==> src/rtl/shift_arbiter.sv <==
// Round-robin arbiter sharing one 32-bit barrel shifter between ALU (A) and LSU alignment (B) requesters.
// Optional grant/contention statistics are enabled by defining SHIFT_ARB_STATS_EN.
module shift_arbiter #(
  parameter bit RESET_PRIO = 1'b0,
  parameter int CNT_WIDTH  = 16
) (
  input  logic                 clk,
  input  logic                 rst_n,
  input  logic                 a_valid,
  output logic                 a_ready,
  input  logic [31:0]          a_in,
  input  logic [4:0]           a_how_many,
  input  logic                 a_dir,
  input  logic                 a_arithmetic,
  input  logic                 b_valid,
  output logic                 b_ready,
  input  logic [31:0]          b_in,
  input  logic [4:0]           b_how_many,
  input  logic                 b_dir,
  input  logic                 b_arithmetic,
`ifdef SHIFT_ARB_STATS_EN
  output logic [CNT_WIDTH-1:0] a_grant_cnt,
  output logic [CNT_WIDTH-1:0] b_grant_cnt,
  output logic [CNT_WIDTH-1:0] contend_cnt,
`endif
  output logic                 resp_valid,
  input  logic                 resp_ready,
  output logic                 resp_id,
  output logic [31:0]          resp_data
);

  if (CNT_WIDTH < 1) begin : g_bad_cnt_width
    $error("shift_arbiter: CNT_WIDTH must be at least 1");
  end

  logic        last_grant;
  logic        stage_free;
  logic        grant_a, grant_b;
  logic        accept_a, accept_b, accept;
  logic [31:0] sh_in, sh_out;
  logic [4:0]  sh_amt;
  logic        sh_dir, sh_arith;

  assign stage_free = !resp_valid || resp_ready;

  // On contention the requester that did not win the last accept is favoured.
  assign grant_a = a_valid && (!b_valid || last_grant);
  assign grant_b = b_valid && (!a_valid || !last_grant);

  assign a_ready  = rst_n && grant_a && stage_free;
  assign b_ready  = rst_n && grant_b && stage_free;
  assign accept_a = a_valid && a_ready;
  assign accept_b = b_valid && b_ready;
  assign accept   = accept_a || accept_b;

  always_comb begin
    sh_in    = a_in;
    sh_amt   = a_how_many;
    sh_dir   = a_dir;
    sh_arith = a_arithmetic;
    if (grant_b) begin
      sh_in    = b_in;
      sh_amt   = b_how_many;
      sh_dir   = b_dir;
      sh_arith = b_arithmetic;
    end
  end

  always_comb begin
    sh_out = sh_in << sh_amt;
    if (sh_dir) begin
      if (sh_arith) sh_out = 32'($signed(sh_in) >>> sh_amt);
      else          sh_out = sh_in >> sh_amt;
    end
  end

  always_ff @(posedge clk) begin
    if (!rst_n) begin
      resp_valid <= 1'b0;
      resp_data  <= '0;
      resp_id    <= 1'b0;
      last_grant <= !RESET_PRIO;
    end else if (accept) begin
      resp_valid <= 1'b1;
      resp_data  <= sh_out;
      resp_id    <= accept_b;
      last_grant <= accept_b;
    end else if (resp_ready) begin
      resp_valid <= 1'b0;
    end
  end

`ifdef SHIFT_ARB_STATS_EN
  always_ff @(posedge clk) begin
    if (!rst_n) begin
      a_grant_cnt <= '0;
      b_grant_cnt <= '0;
      contend_cnt <= '0;
    end else begin
      if (accept_a && a_grant_cnt != '1) a_grant_cnt <= a_grant_cnt + 1'b1;
      if (accept_b && b_grant_cnt != '1) b_grant_cnt <= b_grant_cnt + 1'b1;
      if (a_valid && b_valid && stage_free && contend_cnt != '1)
        contend_cnt <= contend_cnt + 1'b1;
    end
  end
`endif

endmodule
==> config.mk <==
export PLATFORM = asap7
export DESIGN_NAME = shift_arbiter
export DESIGN_NICKNAME = d
export VERILOG_FILES = /design/src/rtl/shift_arbiter.sv
export SDC_FILE = /design/constraint.sdc
export NUM_CORES = 1
export LEC_CHECK = 0
export BUFFER_PORTS_ARGS = -buffer_cell BUFx2_ASAP7_75t_R
export CAP_MARGIN = 10
export CORE_ASPECT_RATIO = 1.75
export CORE_MARGIN = 2
export CORE_UTILIZATION = 60
export CORNER = WC
export DETAILED_ROUTE_END_ITERATION = 12
export PLACE_DENSITY_LB_ADDON = 0.3
export SLEW_MARGIN = 30
export SYNTH_ARGS = -nofsm -noshare
export SYNTH_HDL_FRONTEND = slang
export SYNTH_SLANG_ARGS = --single-unit
export TNS_END_PERCENT = 30
==> constraint.sdc <==
# times in ps, capacitances in fF
create_clock -name clk -period 620 [get_ports clk]
set_input_delay 0 -clock clk [delete_from_list [all_inputs] [get_ports clk]]
set_output_delay 0 -clock clk [all_outputs]
set_load 1 [all_outputs]
==> results of run 1 <==
[cells by family (layout without fill, tap and decap cells)]
family	Yosys count	after routing
buf+inv	163	233
simple gates	468	468
compound gates	397	397
flops	35	35
[through the flow]
stage | setup WS, ps | hold WS, ps | cells
floorplan | 40.7 | 24.1 | 1063
global placement | 34.9 | 79.8 | 1249
detailed placement | 29.2 | 80.4 | 1252
CTS | 26.8 | 2.05 | 1261
global route | 4.01 | 3.61 | 1261
finish | 8.57 | 4.50 | 1261
[power by group]
group	internal, uW	switching [uW]	leakage (uW)
Combinational	117	122	1.23
Clock	18.9	18.3	0.0144
Sequential	63.8	2.22	0.0978
Total	199	142	1.34
[critical path, cell delays in order (launching register included)]
cell      delay, ps
DFFHQNx1         95
INVx2            17
AO21x2           53
BUFx6f           50
BUFx2            53
OR3x1            57
AND3x1           41
OR3x1            50
OA21x2           35
AO21x1           40
AO221x1          52
AO32x1           45
[path summary, 6_finish.rpt]
path,cells past startpoint,endpoint,startpoint
worst max register to register,11,resp_data[31],last_grant
worst min-delay path,3,last_grant,b_valid
worst max-delay path,11,resp_data[31],last_grant
worst min register to register,2,resp_data[19],resp_data[19]
[cell type report]
class	count	area, sq um	share of cell area (%)
Inverter	50	2.23	1.93
Clock buffer	7	0.831	0.718
Timing Repair Buffer	176	13.9	12.0
Sequential cell	35	10.2	8.81
Tap cell	128	3.73	3.22
Multi-Input combinational cell	865	84.8	73.3
[metal layers]
layer  vias to the layer above  part of all wire [%]
M7                           -                  0.40
M6                           6                 0.029
M5                          10                   9.1
M4                         235                    13
M3                        1161                    51
M2                        5491                    26
M1                        4005                     -
[sequential cells by signal, indices dropped and copies added, names as in the netlist]
signal      cells
resp_data      32
last_grant      1
resp_valid      1
resp_id         1
[timing repair]
| item | CTS | global route |
|---|---|---|
| resized for setup | 0 | 0 |
| hold endpoints to repair | 4 | 0 |
| hold buffers | 2 | 0 |
| endpoints found under the setup margin | 0 | 0 |
[cells in the mapped netlist (2+ instances only)]
library cell  number  area [sq um]
BUFx12f            2         0.525
OA21x2            76          7.76
AOI21x1           23          2.68
BUFx6f             5         0.729
DFFHQNx1          35          10.2
AO221x1           26          3.79
NOR2x1            13          1.14
BUFx3             15          1.31
BUFx4f             4         0.467
NAND3x1            4         0.642
AND4x1             6         0.612
AO222x2            2         0.350
OAI21x1            8         0.933
AOI211x1           3         0.525
INVx2              3         0.175
OA211x2           44          5.13
AND2x2           168          14.7
AO32x1            31          3.62
OR4x1              4         0.408
AOI221x1           5          1.02
OR3x1            137          12.0
AND3x1            69          6.04
BUFx2             87          6.34
AO211x2            2         0.467
NAND2x1           29          2.54
OR2x2             35          3.06
AO21x1           150          13.1
AOI22x1            6         0.875
INVx1             47          2.06
AO22x1            16          2.10
==> metrics, run 1 <==
outcome completed; M3 WL post-DR 1.78 mm; Worst-path clk slew 37 ps; sequential area share after synthesis 9.57%; 1st-pass router iterations 4; worst hold path type in -> reg; pwr dens 2960 nW/um^2; R2R setup slack 9 ps; Final TNS setup 0 ps; post-synth cell types 38; CTS root buf BUFx4; worst skew pair latency between 80 and 90 ps; Layout area overhead 8.60%; Lkg Pwr 1.34 uW; Slew Limit Fails 0; H-tree Lvls 2; share of cells above drive strength 1 between 40% and 50%; critical path arrival roughly 690 ps; syn_nets 1146; ant diodes 0; Die Area 305 sq um; routed wl M4 approximately 450 microns; CP Launch Type flop; post-DR vias/cell 8.65; design area 116 sq um; Tcrit/Tclk final 98.6%; drt initial violations 454; first-pass GRT wire length about 5 mm; endpoint class of the critical path flop; Routed WL per cell between 2 and 3 microns; Final Hold Violating Endpoints 0; WL final 3.49 mm; die width 14.1 microns; # nets final 1216; synthesized-area fraction occupied by adder cells 0%; RSZ-0062 raised after global routing false; Peak Freq between 1500 and 2000 MHz; Initial Utilization 61.8%; compound-cell area share of the yosys netlist 40.6%; Slew HR 31.0%; top_reg_cell synth DFFHQNx1; Pwr Total 343 uW; CTS buffer count 5; Simple-Gate Fraction of Synth Area roughly 40%; Post-Syn Instances 1063; total gr overflow 0; CTS Sinks 35; core area ~170 sq um; vias in the first global route approximately 9700; Std-Cell Rows 64; M4 Use GR 2.79%; DRC 0; commonest non-fill, non-tap cell in the layout AND2x2; post-synthesis register bit count 35; Max VDD drop 0.00153 V; Worst EP required approximately 700 ps; M3 Track Usage GR 29.3%; maxcap violations 0; largest family of logic cells by synthesized area compound AO/OA/AOI/OAI gates; Die H roughly 22 microns; largest net degree at the start of global routing 45; Tmin final 611 ps; placed cell areas ~110 sq um; Async S/R FF share, synth 0%; most frequent cells in the layout AND2x2 (168), BUFx2 (152), AO21x1 (147); CTS tree built; CP Class reg -> reg; GRT Max-Usage Layer M3; synthesized area per cell between 0.1 and 0.15 sq um; clock tree buffer depth 2; gpl congestion 0.739; Tot GR Track Use 13.3%; fill cell count between 1000 and 1500; M2 WL 925 microns; Vias 10908; IO Count 119; post-CTS setup buffers 0; Crit Path Max Fanout 44; ANT nets after route 0; YS warnings 1; port bufs 118; M2 GRT Util 23.9%; DP Wirelength 2.95 mm; Mapped Area 107 sq um; Final setup viols 0; Worst Tran Pin Value 221 ps; Clock Skew 8.74 ps; xor/xnor share of the synthesized area 0%; fin util 67.1%
(Power assumes the default switching activity.)
==> run 2, diff against run 1 <==
--- a/config.mk
+++ b/config.mk
@@ -7,7 +7,7 @@
 export LEC_CHECK = 0
 export BUFFER_PORTS_ARGS = -buffer_cell BUFx2_ASAP7_75t_R
 export CAP_MARGIN = 10
-export CORE_ASPECT_RATIO = 1.75
+export CORE_ASPECT_RATIO = 0.8
 export CORE_MARGIN = 2
 export CORE_UTILIZATION = 60
 export CORNER = WC
==> metrics, run 2 (synthesis gave the netlist of run 1 again) <==
Biggest register resp_data; DRC 0; largest net degree at the start of global routing 46; post-DR vias/cell 9.12; vias in the first global route 9416; 1st-pass router iterations 4; Layout area overhead 7.89%; Final TNS setup 0 ps; CP max stage delay 95 ps; area occupied by multi-input gates 85.0 sq um; CTS buffer count 5; Slew HR 34.5%; most frequent cells in the layout AND2x2 (168), BUFx2 (158), AO21x1 (147); Die H 15.9 microns; Initial Utilization 61.8%; Die Area between 300 and 400 sq um; worst skew pair latency 82 ps; commonest non-fill, non-tap cell in the layout AND2x2; drt initial violations 308; H-tree Lvls 2; # nets final around 1200; maxcap violations 0; first-pass GRT wire length 5.21 mm; total gr overflow 0; fin util 66.7%; Worst EP required 700 ps; clock tree buffer depth 2; Max VDD drop 0.00237 V; Pwr Total 353 uW; post-CTS setup buffers 0; ant diodes 0; die width 18.9 microns; Tcrit/Tclk final 98.7%; endpoint class of the critical path flop; placed cells 1213; CP Launch Type flop; gpl congestion 0.685; Clock Skew 4.20 ps; Final Hold Violating Endpoints 0; worst hold path type in -> reg; CTS root buf BUFx4; Routed WL per cell approximately 2.9 microns; Slew Limit Fails 0; Lkg Pwr 1.35 uW; Std-Cell Rows 43; outcome completed; CTS tree built; core area 172 sq um; fill cell count approximately 1100; Tot GR Track Use a little over an eighth; Vias 11159; critical path arrival 692 ps; slowest stage cell, crit path DFFHQNx1; register area roughly 10 sq um; Worst Tran Pin Value 210 ps; worst path buffer plus inverter count 3; IO Count 119; crit-path most repeated cell OR3x1; port bufs around 120; Crit Path Max Fanout 27; pwr dens 3070 nW/um^2; crit-path cells INVx2 > AO21x2 > BUFx2 > AOI21x1 > BUFx6f > NAND2x2 > OR3x1 > AO33x2 > OR3x1 > OA211x2; max reg flops 32; ANT nets after route 0; Tmin final between 600 and 700 ps; Final setup viols 0; CTS Sinks 35; WL final 3.53 mm; Top delay family on crit path compound AO/OA/AOI/OAI gates; CP Class reg -> reg; Peak Freq approximately 1600 MHz; Layout Cells excl Fill 1224; DP Wirelength 2.83 mm; share of cells above drive strength 1 46.2%; Worst-path clk slew ~34 ps
==> run 2: changes by cell type in the layout (fill, tap and decap cells not counted), sizes merged <==
cell and delta:
BUF +2, AOI21 +1, INV +2
==> run 2: metal layers <==
layer | global-route usage (%) | wire length, microns | up-vias
M1 | - | - | 4016
M2 | 30.9 | 1110 | 5611
M3 | 25.0 | 1540 | 1378
M4 | 6.21 | 744 | 152
M5 | 2.68 | 138 | 2
M6 | 0 | 0 | 0
M7 | 0 | 0 | -
==> run 2: repair_timing <==
action	in CTS	in global routing
hold buffers	2	0
gates resized for setup	0	8
setup endpoints to repair	0	13
endpoints found under the hold margin	1	0
==> run 2: power by group <==
| group | switching [uW] | internal [uW] |
|---|---|---|
| sequential | 2.36 | 63.7 |
| clock | 20.3 | 25.1 |
| combinational | 123 | 117 |
| total | 146 | 205 |
==> run 2: per-stage QoR <==
stage / hold slack, ps / area [sq um] / worst slack (ps)
6_report: 1.19 / 115 / 8.19
3_3_place_gp: 79.3 / 113 / 21.7
5_1_grt: 0.174 / 115 / -2.06
3_5_place_dp: 79.1 / 113 / 17.0
2_1_floorplan: 24.1 / 107 / 40.7
4_1_cts: 0.481 / 115 / 13.7
==> run 2: final timing paths <==
kind                  from             to  slack (ps)  depth (start not counted)
max             last_grant  resp_data[27]           8                         10
min                  rst_n        resp_id           1                          2
max reg2reg     last_grant  resp_data[27]           8                         10
min reg2reg  resp_data[19]  resp_data[19]          94                          2
==> run 2: area by class of cell <==
cell class / count / share of cell area [%]
Clock buffer: 6 / 0.824
Multi-Input combinational cell: 866 / 73.9
Tap cell: 86 / 2.18
Inverter: 50 / 1.94
Sequential cell: 35 / 8.87
Clock inverter: 2 / 0.127
Timing Repair Buffer: 179 / 12.2
==> run 3, diff against run 2 <==
--- a/config.mk
+++ b/config.mk
@@ -11,7 +11,9 @@
 export CORE_MARGIN = 2
 export CORE_UTILIZATION = 60
 export CORNER = WC
+export CTS_BUF_LIST = BUFx16f_ASAP7_75t_R
 export DETAILED_ROUTE_END_ITERATION = 12
+export HOLD_SLACK_MARGIN = 2.0
 export PLACE_DENSITY_LB_ADDON = 0.3
 export SLEW_MARGIN = 30
 export SYNTH_ARGS = -nofsm -noshare
==> metrics, run 3 (synthesis gave the netlist of run 1 again) <==
outcome completed; ant diodes 0; H-tree Lvls 2; Vias 11217; RSZ-0062 raised after global routing true; Reg2Reg Depth 10; Final setup viols 0; clock tree buffer depth 2; Peak Freq 1640 MHz; endpoint class of the critical path flop; CTS Sinks 35; Worst Tran Pin Value ~210 ps; die width 18.9 microns; R2R setup slack 10 ps; Pwr Total 386 uW; worst skew pair latency 58 ps; total gr overflow 0; Tmin final 610 ps; DP Wirelength 2.83 mm; Layout area overhead 8.37%; # nets final approximately 1200; CTS buffer count 5; area occupied by multi-input gates roughly 85 sq um; most frequent cells in the layout AND2x2 (168), BUFx2 (156), AO21x1 (147); fill cell count approximately 1100; port bufs 118; IO Count 119; Std-Cell Rows 43; ANT nets after route 0; Routed WL per cell 2.90 microns; Clock Skew 3.95 ps; first-pass GRT wire length ~5.2 mm; post-CTS setup buffers 0; CTS root buf BUFx16f; Crit Path Max Fanout 13; Tcrit/Tclk final 98.3%; Slew Limit Fails 0; Max VDD drop roughly 0.0030 V; Final TNS setup 0 ps; Tot GR Track Use 13.5%; Worst EP required 654 ps; register area 10.2 sq um; CP Class reg -> reg; Worst-path clk slew 16 ps; worst hold path type in -> reg; Slew HR between 30% and 40%; Initial Utilization 61.8%; core area about 170 sq um; Lkg Pwr 1.37 uW; DRC 0; critical path arrival 644 ps; Hold Crit Depth 4; 1st-pass router iterations 4; Die H 15.9 microns; commonest non-fill, non-tap cell in the layout AND2x2; pwr dens 3340 nW/um^2; Die Area 301 sq um; CTS tree built; maxcap violations 0; gpl congestion approximately 0.7; max reg flops 32; share of cells above drive strength 1 46.2%; vias in the first global route 9454; WL final 3.54 mm; Final Hold Violating Endpoints 0; CP Launch Type flop; largest net degree at the start of global routing 46; fin util 67.0%; Biggest register resp_data; drt initial violations approximately 400; post-DR vias/cell 9.19
-- run 3: worst paths after layout --
check	from	endpoint
setup reg to reg	last_grant	resp_data[29]
setup / recovery	last_grant	resp_data[29]
hold reg to reg	resp_data[19]	resp_data[19]
hold / removal	resp_ready	resp_valid
-- run 3: timing repair --
action / in CTS / in global routing
setup endpoints to repair: 0 / 9
gates resized for setup: 0 / 3
hold buffers: 0 / 0
-- run 3: per-stage QoR --
step	cells	hold WS, ps	setup slack, ps	instance area (sq um)
global placement	1213	79.3	21.7	113
CTS	1221	16.6	15.2	115
global route	1221	20.0	-1.94	116
floorplan	1063	24.1	40.7	107
finish	1221	17.6	10.3	116
detailed placement	1213	79.1	17.0	113
-- run 3: layout make-up --
type / count / share of cell area [%]
well taps: 86 / 2.17
clock buffers: 6 / 1.67
flip-flops and latches: 35 / 8.83
clock inverters: 2 / 0.126
repair buffers: 177 / 11.8
inverters: 50 / 1.93
multi-input cells: 865 / 73.4
-- run 3: worst max-delay path: stages, from the launching register on --
cell	delay (ps)
DFFHQNx1	90
BUFx3	49
OA211x2	57
AOI21x1	65
BUFx3	72
AOI211x1	49
BUFx2	48
OR3x1	47
AO21x1	32
AO32x1	49
NAND3x1	23
-- run 3: where the power goes --
group          total [uW]  switching [uW]  internal (uW)
Combinational         241             123            116
Sequential           67.1            2.42           64.5
Clock                77.9            24.9           53.0
-- run 3: metal layers --
| metal | track usage (%) | routed length (microns) |
|---|---|---|
| M7 | 0 | 0 |
| M6 | 0 | 5 |
| M3 | 25.2 | 1560 |
| M2 | 31.1 | 1100 |
| M4 | 6.47 | 737 |
| M5 | 2.72 | 134 |
